==> src/rtl/cpu_types_pkg.sv <==
// Shared CPU/memory types: the RAM word and the RAM model's handshake state.
package cpu_types_pkg;

    typedef logic [31:0] word_t;

    typedef enum logic [1:0] {
        FREE   = 2'd0,
        BUSY   = 2'd1,
        ACCESS = 2'd2,
        ERROR  = 2'd3
    } ramstate_t;

endpackage

==> src/rtl/mem_arbiter_if.sv <==
// Cache-side request/response bundle for all cores plus the single RAM port.
interface mem_arbiter_if
    import cpu_types_pkg::*;
#(
    parameter int CPUS = 2
);

    logic [CPUS-1:0] iREN;
    logic [CPUS-1:0] dREN;
    logic [CPUS-1:0] dWEN;
    logic [CPUS-1:0] iwait;
    logic [CPUS-1:0] dwait;
    word_t           iaddr  [CPUS];
    word_t           daddr  [CPUS];
    word_t           dstore [CPUS];
    word_t           iload  [CPUS];
    word_t           dload  [CPUS];

    logic            ramREN;
    logic            ramWEN;
    word_t           ramaddr;
    word_t           ramstore;
    word_t           ramload;
    ramstate_t       ramstate;

    // Arbiter side: consumes cache requests and RAM responses.
    modport slave (
        input  iREN, dREN, dWEN, iaddr, daddr, dstore, ramload, ramstate,
        output iwait, dwait, iload, dload, ramREN, ramWEN, ramaddr, ramstore
    );

    // Caches and RAM model side.
    modport master (
        output iREN, dREN, dWEN, iaddr, daddr, dstore, ramload, ramstate,
        input  iwait, dwait, iload, dload, ramREN, ramWEN, ramaddr, ramstore
    );

endinterface

==> src/rtl/mem_arbiter_rr_picker.sv <==
// Combinational round-robin picker: first set request at or after start, wrapping.
module rr_picker #(
    parameter int  N  = 2,
    localparam int PW = (N > 1) ? $clog2(N) : 1
) (
    input  logic [N-1:0]  req,
    input  logic [PW-1:0] start,
    output logic [N-1:0]  grant,
    output logic          valid
);

    logic [PW:0] idx;

    always_comb begin
        grant = '0;
        valid = 1'b0;
        idx   = '0;
        for (int k = 0; k < N; k++) begin
            // One spare bit so start+k can exceed N before the wrap.
            idx = {1'b0, start} + (PW+1)'(k);
            if (idx >= (PW+1)'(N)) begin
                idx = idx - (PW+1)'(N);
            end
            if (!valid && req[idx[PW-1:0]]) begin
                grant[idx[PW-1:0]] = 1'b1;
                valid              = 1'b1;
            end
        end
    end

endmodule

==> src/rtl/mem_arbiter.sv <==
// Shares one RAM port among the I/D caches of CPUS cores; data beats instruction,
// round-robin across cores, grant held for bursts up to MAX_HOLD accesses.
module mem_arbiter
    import cpu_types_pkg::*;
#(
    parameter int CPUS     = 2,
    parameter int MAX_HOLD = 8
) (
    input  logic          CLK,
    input  logic          nRST,
    mem_arbiter_if.slave  bus
);

    localparam int IW = (CPUS > 1) ? $clog2(CPUS) : 1;
    localparam int HW = $clog2(MAX_HOLD + 1);

    typedef enum logic {ARB, HOLD} arb_state_t;
    typedef enum logic {GT_I, GT_D} gtype_t;

    arb_state_t      state_reg, state_next;
    gtype_t          gtype_reg, gtype_next;
    logic [IW-1:0]   gcpu_reg, gcpu_next;
    logic [IW-1:0]   rr_ptr_reg, rr_ptr_next;
    logic [HW-1:0]   hold_cnt_reg, hold_cnt_next;

    logic [CPUS-1:0] dreq, ireq;
    logic [CPUS-1:0] dgrant, igrant;
    logic            dvalid, ivalid;
    logic [IW-1:0]   dsel, isel;
    logic            granted_req;
    logic            complete;
    logic            release_now;

    assign dreq = bus.dREN | bus.dWEN;
    assign ireq = bus.iREN;

    rr_picker #(.N(CPUS)) u_dpick (
        .req   (dreq),
        .start (rr_ptr_reg),
        .grant (dgrant),
        .valid (dvalid)
    );

    rr_picker #(.N(CPUS)) u_ipick (
        .req   (ireq),
        .start (rr_ptr_reg),
        .grant (igrant),
        .valid (ivalid)
    );

    always_comb begin
        dsel = '0;
        isel = '0;
        for (int k = 0; k < CPUS; k++) begin
            if (dgrant[k]) dsel = IW'(k);
            if (igrant[k]) isel = IW'(k);
        end
    end

    // A completion only counts while the holder is still asking; a dropped
    // request means the RAM port is idle and any ACCESS is not ours.
    assign granted_req = (state_reg == HOLD) &&
                         ((gtype_reg == GT_D) ? dreq[gcpu_reg] : ireq[gcpu_reg]);
    assign complete    = granted_req && (bus.ramstate == ACCESS);
    assign release_now = (state_reg == HOLD) &&
                         (!granted_req || (complete && hold_cnt_reg == HW'(MAX_HOLD - 1)));

    always_ff @(posedge CLK or negedge nRST) begin
        if (!nRST) begin
            state_reg    <= ARB;
            gtype_reg    <= GT_I;
            gcpu_reg     <= '0;
            rr_ptr_reg   <= '0;
            hold_cnt_reg <= '0;
        end else begin
            state_reg    <= state_next;
            gtype_reg    <= gtype_next;
            gcpu_reg     <= gcpu_next;
            rr_ptr_reg   <= rr_ptr_next;
            hold_cnt_reg <= hold_cnt_next;
        end
    end

    always_comb begin
        state_next    = state_reg;
        gtype_next    = gtype_reg;
        gcpu_next     = gcpu_reg;
        rr_ptr_next   = rr_ptr_reg;
        hold_cnt_next = hold_cnt_reg;
        bus.ramREN    = 1'b0;
        bus.ramWEN    = 1'b0;
        bus.ramaddr   = '0;
        bus.ramstore  = '0;

        case (state_reg)
            ARB: begin
                if (dvalid) begin
                    state_next    = HOLD;
                    gtype_next    = GT_D;
                    gcpu_next     = dsel;
                    hold_cnt_next = '0;
                end else if (ivalid) begin
                    state_next    = HOLD;
                    gtype_next    = GT_I;
                    gcpu_next     = isel;
                    hold_cnt_next = '0;
                end
            end

            HOLD: begin
                if (gtype_reg == GT_D) begin
                    // Write wins when a cache raises both strobes.
                    bus.ramWEN   = bus.dWEN[gcpu_reg];
                    bus.ramREN   = bus.dREN[gcpu_reg] & ~bus.dWEN[gcpu_reg];
                    bus.ramaddr  = bus.daddr[gcpu_reg];
                    bus.ramstore = bus.dstore[gcpu_reg];
                end else begin
                    bus.ramREN   = bus.iREN[gcpu_reg];
                    bus.ramaddr  = bus.iaddr[gcpu_reg];
                end

                if (complete && hold_cnt_reg != HW'(MAX_HOLD)) begin
                    hold_cnt_next = hold_cnt_reg + 1'b1;
                end

                if (release_now) begin
                    state_next  = ARB;
                    rr_ptr_next = (gcpu_reg == IW'(CPUS - 1)) ? '0 : gcpu_reg + 1'b1;
                end
            end

            default: state_next = ARB;
        endcase
    end

    genvar gi;
    generate
        for (gi = 0; gi < CPUS; gi++) begin : g_port
            assign bus.iwait[gi] = !(complete && gtype_reg == GT_I && gcpu_reg == IW'(gi));
            assign bus.dwait[gi] = !(complete && gtype_reg == GT_D && gcpu_reg == IW'(gi));
            assign bus.iload[gi] = bus.ramload;
            assign bus.dload[gi] = bus.ramload;
        end
    endgenerate

endmodule

==> src/flat_wrapper.sv <==
// flat-port wrapper written by rule: the top's interface ports become plain ports
module mem_arbiter_flat import cpu_types_pkg::*;
#(
    parameter int CPUS     = 2,
    parameter int MAX_HOLD = 8
)
  (CLK, nRST, bus_iREN, bus_dREN, bus_dWEN, bus_iaddr, bus_daddr, bus_dstore, bus_ramload, bus_ramstate, bus_iwait, bus_dwait, bus_iload, bus_dload, bus_ramREN, bus_ramWEN, bus_ramaddr, bus_ramstore);
  mem_arbiter_if #(.CPUS(CPUS)) bus_i ();
  input  logic CLK;
  input  logic nRST;
  input wire logic [$bits(bus_i.iREN)-1:0] bus_iREN;
  input wire logic [$bits(bus_i.dREN)-1:0] bus_dREN;
  input wire logic [$bits(bus_i.dWEN)-1:0] bus_dWEN;
  input wire logic [$bits(bus_i.iaddr)-1:0] bus_iaddr;
  input wire logic [$bits(bus_i.daddr)-1:0] bus_daddr;
  input wire logic [$bits(bus_i.dstore)-1:0] bus_dstore;
  input wire logic [$bits(bus_i.ramload)-1:0] bus_ramload;
  input wire logic [$bits(bus_i.ramstate)-1:0] bus_ramstate;
  output wire logic [$bits(bus_i.iwait)-1:0] bus_iwait;
  output wire logic [$bits(bus_i.dwait)-1:0] bus_dwait;
  output wire logic [$bits(bus_i.iload)-1:0] bus_iload;
  output wire logic [$bits(bus_i.dload)-1:0] bus_dload;
  output wire logic [$bits(bus_i.ramREN)-1:0] bus_ramREN;
  output wire logic [$bits(bus_i.ramWEN)-1:0] bus_ramWEN;
  output wire logic [$bits(bus_i.ramaddr)-1:0] bus_ramaddr;
  output wire logic [$bits(bus_i.ramstore)-1:0] bus_ramstore;
  assign bus_i.iREN = bus_iREN;
  assign bus_i.dREN = bus_dREN;
  assign bus_i.dWEN = bus_dWEN;
  assign bus_i.iaddr = {>>{bus_iaddr}};
  assign bus_i.daddr = {>>{bus_daddr}};
  assign bus_i.dstore = {>>{bus_dstore}};
  assign bus_i.ramload = bus_ramload;
  assign bus_i.ramstate = bus_ramstate;
  assign bus_iwait = bus_i.iwait;
  assign bus_dwait = bus_i.dwait;
  assign bus_iload = {>>{bus_i.iload}};
  assign bus_dload = {>>{bus_i.dload}};
  assign bus_ramREN = bus_i.ramREN;
  assign bus_ramWEN = bus_i.ramWEN;
  assign bus_ramaddr = bus_i.ramaddr;
  assign bus_ramstore = bus_i.ramstore;
  mem_arbiter #(.CPUS(CPUS), .MAX_HOLD(MAX_HOLD)) u_core (.CLK(CLK), .nRST(nRST), .bus(bus_i));
endmodule
==> config.mk <==
export PLATFORM = ihp-sg13g2
export DESIGN_NAME = mem_arbiter_flat
export DESIGN_NICKNAME = d
export VERILOG_FILES = /design/src/rtl/cpu_types_pkg.sv /design/src/rtl/mem_arbiter_if.sv /design/src/rtl/mem_arbiter_rr_picker.sv /design/src/rtl/mem_arbiter.sv /design/src/flat_wrapper.sv
export SDC_FILE = /design/constraint.sdc
export NUM_CORES = 1
export LEC_CHECK = 0
export ABC_AREA = 1
export BUFFER_PORTS_ARGS = -buffer_cell sg13g2_buf_2
export CORE_MARGIN = 20
export CORE_UTILIZATION = 31
export DETAILED_ROUTE_END_ITERATION = 7
export PLACE_DENSITY = 0.79
export SKIP_LAST_GASP = 1
export SLEW_MARGIN = 0
export SYNTH_ARGS = -nofsm -noshare
export SYNTH_HDL_FRONTEND = slang
export SYNTH_SLANG_ARGS = --single-unit
==> constraint.sdc <==
create_clock -name CLK -period 0.95 [get_ports CLK]
set_input_delay 0.095 -clock CLK [delete_from_list [all_inputs] [get_ports CLK]]
set_output_delay 0.095 -clock CLK [all_outputs]
set_load 0.05 [all_outputs]
# Word-level counts from Yosys, hierarchy flattened
# Cells that the tools add are included.
word_totals:
  word_cells: 122
  input_bits: 234
  ff_bits: 8
  out_inout_bits: 198
op_classes:
  n_lt_le_gt_ge: 8
  n_mux: 63
  n_reduce_logical: 27
  addsub: 5
  n_bitwise: 9
  n_eq_ne: 5
op_table:
  columns: ["op", "count"]
  rows:
  - ["$mux 32", 13]
  - ["$mux 1", 39]
  - ["$logic_and 1x1->1", 15]
  - ["$mux 4", 3]
  - ["$mux 2", 4]
  - ["$pmux 4 s2", 1]
  - ["$logic_not 1->1", 7]
  - ["$lt 1x2->1 const B", 3]
  - ["$or 2x2->2", 3]
  - ["$reduce_and 2->1", 3]
  - ["$add 4x1->4 const B", 1]
  - ["$eq 4x3->1 const B", 1]
  - ["$ge 2x2->1 const B", 2]
  - ["$ne 4x4->1 const B", 1]
  - ["$not 1->1", 4]
  - ["$ne 3x1->1 const B", 1]
  - ["$add 1x1->2 const B", 1]
  - ["$demux 1 s1", 2]
  - ["$eq 2x2->1 const B", 1]
  - ["$ge 1x1->1 const B", 2]
  - ["$ge 1x2->1 const B", 1]
  - ["$ne 2x2->1 const B", 1]
  - ["$not 1->2", 1]
  - ["$pmux 1 s2", 1]
  - ["5 further kinds", 6]

# Longest topological paths before layout
# Gate-level depths: netlist of the first run.
depth:
  word_depth: 12
  depth_mapped: 9
  mapped_depth_nobuf: 8

# Cells and area by module
# From an unflattened synthesis of the first run, not the netlist that was laid out.
hier_totals:
  hier_cells: 538
  hier_area_um2: 4730.1
by_module_without_submodules:
  columns: ["mod", "cells_per_inst", "seq_area_each_um2", "area_per_inst_um2", "instances"]
  rows:
  - ["mem_arbiter", 526, 391.9, 4595.9, 1]
  - ["rr_picker", 6, 0.0, 67.1, 2]

# Least setup slack after synthesis of the first run
# OpenSTA, ideal clock, no wires.
synth_path:
  kind: "register to output"
  startpoint: "reg u_core.gtype_reg"
  endpoint: "out bus_dwait[0]"
  required_time_ns: 0.855
  stages_incl_launch_ff: 8
  n_path_buf: 2
  slack_ns: -0.188
  t_arrival_ns: 1.043
  path_cell_list: "dfrbpq_1 > buf_8 > nor2_2 > nand3_1 > nand2_2 > and2_1 > buf_2 > nand3_1"
synth_between:
  elab_chain_cells: 6
synth_rtl:
  columns: ["element", "line_no", "text"]
  rows:
  - ["from (decl)", "mem_arbiter.sv:21", "gtype_t gtype_reg, gtype_next;"]
  - ["from (signal assigned)", "mem_arbiter.sv:77", "gtype_reg <= gtype_next;"]
  - ["$mux 1", "mem_arbiter.sv:63", "((gtype_reg == GT_D) ? dreq[gcpu_reg] : ireq[gcpu_reg]);"]
  - ["$logic_and 1x1->1", "mem_arbiter.sv:62", "assign granted_req = (state_reg == HOLD) &&"]
  - ["$logic_and 1x1->1", "mem_arbiter.sv:64", "assign complete = granted_req && (bus.ramstate == ACCESS);"]
  - ["$logic_and 1x1->1 (*) (2 in a row)", "mem_arbiter.sv:140", "assign bus.dwait[gi] = !(complete && gtype_reg == GT_D && gcpu_reg == IW'(gi));"]
  - ["$logic_not 1->1 (*)", "mem_arbiter.sv:140", null]
  - ["to (decl)", "flat_wrapper.sv:20", "output wire logic [$bits(bus_i.dwait)-1:0] bus_dwait;"]
# Mark *: on every way between the ends. The rest lies on a longest branch, timed or not.

# Worst setup path in the final report of the first run
layout_path:
  startpoint: "reg u_core.gtype_reg"
  endpoint: "out bus_dwait[1]"
# The elaborated chain is that of the path after synthesis.

==> flow_summary.ini, run 1 <==
[run_status]
status = complete, but fails checks
violations = setup timing

[power_and_ir_drop]
swShare_pct = 47.6
combPwrFrac_pct = 93.9
pwr_density_cell_nw_per_um2 = 1550
finalPower_w = 0.0151
pwr-share-clk_pct = 1.4
intPower_w = 0.00791
seq_power_share_pct = 4.8
peakVddDrop_v = 0.0379
p_leak_nw = 478
p_sw_w = 0.00719

[layout]
fillers = 725
diodes = 0
syn_to_final_growth_pct = 99.6
fin_nets = 1021
largest_reg_flops = 4
drive_gt1_share_pct = 56.5
post-route-util_pct = 64.3

[sta]
setup_slack_ns = -0.281
worst_slew_pin_slew_ns = 0.209
skew_ns = 0.000665
period_share_pct = 130
hold_violations = 0
finalSetupViolations = 75
drv_slew = 0
drv_fanout = 0
slew_headroom_pct = 91.7
layout_min_cycle_time_ns = 1.23
fmax_ghz = 0.812
rsz0062_at_grt = true
hold_slack_ns = 0.190

[worst_setup_path]
critical_path_class = reg -> out
rrSetupSlack_ns = -0.08
arrival_ns = 1.14
r2r_end = u_core.hold_cnt_reg[3]
crit_fanout = 5
startpoint_type = flip-flop
endpoint_kind = primary output
reg2reg_depth = 8
rr_startpoint = u_core.gtype_reg
cp.required_ns = 0.85

[yosys]
avgSynthCellArea_um2 = 8.73
synth_fp_nets = 793
syn_area_um2 = 4880
ys_ff_latch = 8
yosysTopAreaCell = buf_1
synth_top_area_share_pct = 21.9
yosys_warnings = 1
synth_cells = 559
ys_top_cells_by_area = buf_1 (22%), a21oi_1 (17%), o21ai_1 (13%)
synth-seq-area-share_pct = 8.03
synth_cell_type_count = 20

[clock_tree]
cts_num_sinks = 8
clk_latency_ns = 0.16
cts_tree = built
cts_made_buffers = 3
ctsHoldBuffers = 0
cts-root-buf = buf_4
cts_max_path_buffers = 2
clkTransAtPathRegs_ns = 0.04
cts_max_level = 1

[placed_design]
dp_hpwl_um = 17300
portBuffers = 271
place_congestion = 0.636

[drt]
wl_metal2_um = 12100
dr.pass1.iters = 4
drt_iter0_markers = 235
vias = 4384
postRouteAntennaNets = 0
via_per_inst = 5.58
drc = 0
dr_wl_metal4_um = 1060
routed_wl_um = 23300
routedWlPerCell_um = 29.6
dr_wl_metal3_um = 10100

[die]
start_util_pct = 32.2
core_area_um2 = 15200
die_h_um = 166
ios = 432
die_area_um2 = 27400
die_x_um = 166
row_count = 32
n_tap_cell = 0

[min_path]
worstHoldStart = bus_ramload[8]
hp-class = in -> out
hold_end = bus_dload[8]
whs_path_depth = 0

[grt]
grt_max_degree = 9
grt_pass1_wl_um = 31400
grt_usage_pct = 10.4
grt_pass1_vias = 4218
grt_antenna_before_repair = 0
grt_overflow = 0

[job]
cap_viol_max_count = 0
repair_timing:
item                                    CTS  global route
gates resized for setup                 188            67
pin swaps                                38            39
endpoints found under the hold margin     0             0
setup buffers                             8            22
endpoints found under the setup margin   75            76
per-stage QoR:
step	instances	setup WS [ns]	TNS, ns	cell area (µm²)
finish	786	-0.281	-11.91	9750
global route	786	-0.338	-16.74	9750
CTS	771	-0.185	-9.08	8990
detailed placement	759	-0.189	-2.35	7530
global placement	758	-0.0505	-0.803	7520
floorplan	559	-0.169	-1.90	5280
cell type report:
type | count | area, µm² | area share [%]
flip-flops and latches | 8 | 397 | 4.08
multi-input cells | 318 | 3320 | 34.1
inverters | 67 | 381 | 3.91
clock buffers | 4 | 50.8 | 0.521
repair buffers | 389 | 5600 | 57.4
worst max-delay path, stage by stage, from the launching register on:
cell	delay, ns
dfrbpq_2	0.20
buf_2	0.08
nor2_2	0.07
nand3_1	0.12
nand2_2	0.08
and2_2	0.14
nand3_1	0.15
buf_8	0.14
layer usage:
metal / track usage [%] / share of wire, % / vias to the layer above
Metal1: - / - / 2135
Metal2: 25.6 / 52 / 2065
Metal3: 15.9 / 43 / 184
Metal4: 1.04 / 4.5 / 0
Metal5: 0 / 0 / -
worst max path at each step:
stage,start,endpoint,slack (ns),cells after the start
2_1_floorplan,u_core.gtype_reg,bus_dwait[0],-0.17,7
4_1_cts,u_core.gcpu_reg,bus_ramaddr[16],-0.19,7
6_report,u_core.gtype_reg,bus_dwait[1],-0.28,7
5_1_grt,u_core.gtype_reg,bus_dwait[1],-0.34,7
3_5_place_dp,u_core.gcpu_reg,bus_ramaddr[31],-0.19,8
3_3_place_gp,u_core.gtype_reg,bus_ramaddr[23],-0.05,6
cells in the final DEF, fill, tap and decap left out, types with 8 or more instances in the layout:
cell type,n
a21oi_1,13
a21oi_2,79
buf_1,48
buf_16,22
buf_2,216
buf_4,20
buf_8,87
inv_1,62
nand2_1,10
nand2_2,9
nand2b_1,70
nand3_1,48
nor2_1,8
o21ai_1,72
synth_stat cells:
master,instances
nor2_2,1
xnor2_1,1
o21ai_1,72
nor2_1,9
buf_1,147
nor3_1,1
and2_1,2
mux2_1,1
buf_2,17
nand3_1,48
nor2b_1,2
nand2b_1,70
dfrbpq_1,8
inv_1,64
nand2_2,3
buf_4,1
a21oi_1,92
buf_8,1
inv_2,3
nand2_1,16
kinds of logic after synthesis:
logic type | share of synthesized area (%)
buffers and inverters | 33.4
AOI/OAI and AO/OA | 30.5
and+or+nand+nor | 27.5
DFF | 8.03
xor gates and xnor gates | 0.297
muxes | 0.372
power groups by stage:
| stage | clock network [W] | registers [W] | logic (W) |
|---|---|---|---|
| finish | 0.000208 | 0.000719 | 0.0142 |
| global route | 0.000225 | 0.000729 | 0.0149 |
| CTS | 0.000212 | 0.000711 | 0.0125 |
| detailed placement | 0 | 0.000701 | 0.00934 |
| global placement | 0 | 0.000700 | 0.00920 |
| floorplan | 0 | 0.000677 | 0.00658 |
Power figures use the tool's default switching activity.
==> run 2, diff against run 1 <==
- CTS_BUF_LIST: default -> sg13g2_buf_16
==> flow_summary.ini, run 2 (synthesis results as in run 1) <==
[clock_tree]
cts_num_sinks = 8
clk_latency_ns = 0.12
cts_max_path_buffers = 2
ctsHoldBuffers = 0
cts_max_level = 1
clkTransAtPathRegs_ns = 0.02
cts-root-buf = buf_16
cts_made_buffers = 3
cts_tree = built

[worst_setup_path]
cp_slowest_cell = dfrbpq_2
reg2reg_depth = 10
startpoint = u_core.gtype_reg
r2r_end = u_core.hold_cnt_reg[1]
arrival_ns = 1.03
crit_chain = nand2_2, inv_4, nand3_1, nand2_2, and2_2, nand3_1, buf_8
max_stage_delay_ns = 0.20
rrSetupSlack_ns = -0.13
cp.required_ns = 0.85
endpoint_kind = primary output
crit_fanout = 5
rr_startpoint = u_core.gtype_reg
startpoint_type = flip-flop
critical_path_class = reg -> out

[layout]
largest_reg_flops = 4
final_common_cell = buf_2
design_area_um2 = 9490
post-route-util_pct = 62.6
fin_nets = 1008
syn_to_final_growth_pct = 94.4
layout_common_cells = buf_2 (224), buf_8 (90), o21ai_1 (72)
drive_gt1_share_pct = 56.1
diodes = 0

[drt]
dr.pass1.iters = 4
drc = 0
routedWlPerCell_um = 29.5
vias = 4278
postRouteAntennaNets = 0
via_per_inst = 5.53
drt_iter0_markers = 272
routed_wl_um = 22800

[sta]
setup_slack_ns = -0.173
worst_slew_pin_slew_ns = 0.192
period_share_pct = 118
skew_ns = 0.000473
fmax_ghz = 0.891
slew_headroom_pct = 92.3
layout_min_cycle_time_ns = 1.12
drv_slew = 0
drv_fanout = 0
rsz0062_at_grt = true
hold_violations = 0
finalSetupViolations = 76
setup_tns_ns = -5.77

[die]
n_tap_cell = 0
die_h_um = 166
die_area_um2 = 27400
core_area_um2 = 15200
start_util_pct = 32.2
die_x_um = 166
row_count = 32
ios = 432

[min_path]
whs_path_depth = 0
hp-class = in -> out
hold_end = bus_dload[8]
worstHoldStart = bus_ramload[8]

[power_and_ir_drop]
combPwrFrac_pct = 91.2
seq_power_share_pct = 4.8
pwr-share-clk_pct = 4.0
p_leak_nw = 489
peakVddDrop_v = 0.0328
p_sw_w = 0.00707
intPower_w = 0.00785
pwr_density_cell_nw_per_um2 = 1570
swShare_pct = 47.4

[run_status]
status = complete, but fails checks
violations = setup timing

[grt]
grt_pass1_vias = 4264
grt_usage_pct = 10.5
grt_max_degree = 9
grt_antenna_before_repair = 0
grt_pass1_wl_um = 31900
grt_overflow = 0

[placed_design]
place_congestion = 0.636
dp_hpwl_um = 17300
portBuffers = 271
postPlaceCellArea_um2 = 7530

[job]
cap_viol_max_count = 0
## run 2: worst max-delay path: cells and delay by family, from the launching register on
| family | cells | cell delay, ns |
|---|---|---|
| AND/OR/NAND/NOR | 5 | 0.52 |
| flip-flops | 1 | 0.20 |
| buffers and inverters | 2 | 0.19 |
## run 2: repair_timing
action,CTS,global route
pin swaps,44,38
gates resized for setup,202,26
setup buffers,12,6
endpoints found under the setup margin,75,76
## run 2: power by group through the flow
stage / logic [W] / clock network [W] / registers, W
finish: 0.0136 / 0.000597 / 0.000722
global route: 0.0143 / 0.000614 / 0.000731
CTS: 0.0128 / 0.000598 / 0.000717
detailed placement: 0.00934 / 0 / 0.000701
global placement: 0.00920 / 0 / 0.000700
floorplan: 0.00658 / 0 / 0.000677
## run 2: how the worst max path moves through the flow
stage,end,slack [ns],cells after the start
2_1_floorplan,bus_dwait[0],-0.17,7
3_3_place_gp,bus_ramaddr[23],-0.05,6
3_5_place_dp,bus_ramaddr[31],-0.19,8
4_1_cts,bus_ramaddr[31],-0.14,8
5_1_grt,bus_dwait[0],-0.23,7
6_report,bus_dwait[0],-0.17,7
## run 2: final cells by class
type	count	area [µm²]
clock buffers	3	136
clock inverters	1	5.44
multi-input cells	318	3250
fillers	751	5660
inverters	67	381
flip-flops and latches	8	397
repair buffers	376	5320
## run 2: through the flow
stage               hold slack (ns)  setup slack (ns)  std cells  total power [W]
floorplan                     0.192            -0.169        559          0.00726
global placement              0.190           -0.0505        758          0.00990
detailed placement            0.190            -0.189        759           0.0100
CTS                           0.190            -0.140        772           0.0141
global route                  0.191            -0.230        773           0.0156
finish                        0.190            -0.173        773           0.0149
## run 2: metal layers
| metal | part of all wire, % | vias to the layer above | wire length, µm | global-route usage [%] |
|---|---|---|---|---|
| Metal1 | - | 2110 | - | - |
| Metal5 | 0.096 | - | 22 | 0 |
| Metal2 | 53 | 1974 | 12000 | 26.6 |
| Metal4 | 4.0 | 4 | 917 | 0.587 |
| Metal3 | 43 | 190 | 9890 | 16.0 |
==> run 3, diff against run 2 <==
- CORE_ASPECT_RATIO: default -> 0.8
==> flow_summary.ini, run 3 (synthesis results as in run 1) <==
[run_status]
status = complete, but fails checks
violations = setup timing

[power_and_ir_drop]
pwr_density_cell_nw_per_um2 = 1590
peakVddDrop_v = 0.0177
p_leak_nw = 459

[grt]
grt_antenna_before_repair = 0
grt_max_degree = 9
grt_pass1_wl_um = 34800
grt_usage_pct = 11.3
grt_overflow = 0
grt_pass1_vias = 4380

[worst_setup_path]
startpoint_type = flip-flop
crit_fanout = 5
endpoint_kind = primary output
crit_top_cell = nand3_1
cp_slowest_cell = dfrbpq_2
crit_family = simple AND/OR/NAND/NOR gates
crit_chain = buf_2, nor2_2, nand3_1, nand2_2, and2_2, nand3_1, buf_8
critical_path_class = reg -> out
rr_startpoint = u_core.gtype_reg
arrival_ns = 1.05
max_stage_delay_ns = 0.20
cp_num_buf_inv = 2
startpoint = u_core.gtype_reg
cp.required_ns = 0.85

[drt]
routedWlPerCell_um = 33.2
via_per_inst = 5.81
drt_iter0_markers = 369
drc = 0
routed_wl_um = 26000
postRouteAntennaNets = 0
vias = 4536
dr.pass1.iters = 4

[die]
die_h_um = 152
row_count = 28
n_tap_cell = 0
die_area_um2 = 27500
die_x_um = 180
start_util_pct = 33.0
ios = 432
core_area_um2 = 14800

[min_path]
worstHoldStart = bus_ramload[17]
hp-class = in -> out

[sta]
layout_min_cycle_time_ns = 1.14
setup_slack_ns = -0.191
drv_slew = 0
drv_fanout = 0
rsz0062_at_grt = true
period_share_pct = 120
hold_violations = 0
hold_slack_ns = 0.190
worst_slew_pin_slew_ns = 0.187
finalSetupViolations = 76
slew_headroom_pct = 92.6
fmax_ghz = 0.877
skew_ns = 0.000989

[layout]
layout_common_cells = buf_2 (223), buf_8 (90), a21oi_2 (73)
largest_reg_flops = 4
syn_to_final_growth_pct = 100
drive_gt1_share_pct = 57.2
fin_nets = 1016
diodes = 0
post-route-util_pct = 66.2
final_common_cell = buf_2
fillers = 672

[placed_design]
portBuffers = 271
dp_hpwl_um = 18100
place_congestion = 0.638

[clock_tree]
ctsHoldBuffers = 0
cts_made_buffers = 3
clk_latency_ns = 0.12
cts_max_level = 1
cts-root-buf = buf_16
cts_tree = built
cts_num_sinks = 8
clkTransAtPathRegs_ns = 0.02
cts_max_path_buffers = 2

[job]
cap_viol_max_count = 0
-- run 3: layer usage --
layer	vias up	wire (µm)	global-route usage, %
Metal1	2129	-	-
Metal5	-	23	0
Metal4	6	1680	0.734
Metal3	252	11600	18.8
Metal2	2149	12700	26.6
-- run 3: path summary, 6_finish.rpt --
kind	end	slack, ns	cells after the start
max	bus_dwait[0]	-0.19	7
min	bus_iload[49]	0.19	0
max reg2reg	u_core.hold_cnt_reg[2]	-0.07	10
min reg2reg	u_core.hold_cnt_reg[3]	0.29	2
max in group asynchronous	u_core.gcpu_reg	0.70	1
min in group asynchronous	u_core.hold_cnt_reg[3]	0.23	1
-- run 3: final cells by class --
cell class | instances | area [µm²] | area share [%]
repair buffers | 384 | 5570 | 57.0
flip-flops and latches | 8 | 397 | 4.06
clock inverters | 1 | 5.44 | 0.0557
inverters | 67 | 377 | 3.86
multi-input cells | 318 | 3290 | 33.7
clock buffers | 3 | 136 | 1.39
-- run 3: power by group --
group / switching, W / internal [W]
Combinational: 0.00715 / 0.00708
Sequential: 0.0000861 / 0.000643
Clock: 0.000116 / 0.000461
-- run 3: timing repair --
action | 4_1_cts | 5_1_grt
endpoints found under the setup margin | 73 | 76
setup buffers | 11 | 15
pin swaps | 36 | 40
resized for setup | 210 | 59
-- run 3: stage by stage --
stage | TNS [ns] | area (µm²) | setup slack, ns | total power, W | instances
2_1_floorplan | -1.90 | 5280 | -0.169 | 0.00726 | 559
3_3_place_gp | -0.837 | 7420 | -0.0469 | 0.00981 | 753
3_5_place_dp | -3.05 | 7440 | -0.180 | 0.00991 | 755
4_1_cts | -5.80 | 9190 | -0.153 | 0.0140 | 768
5_1_grt | -10.92 | 9780 | -0.303 | 0.0161 | 781
6_report | -6.74 | 9780 | -0.191 | 0.0155 | 781
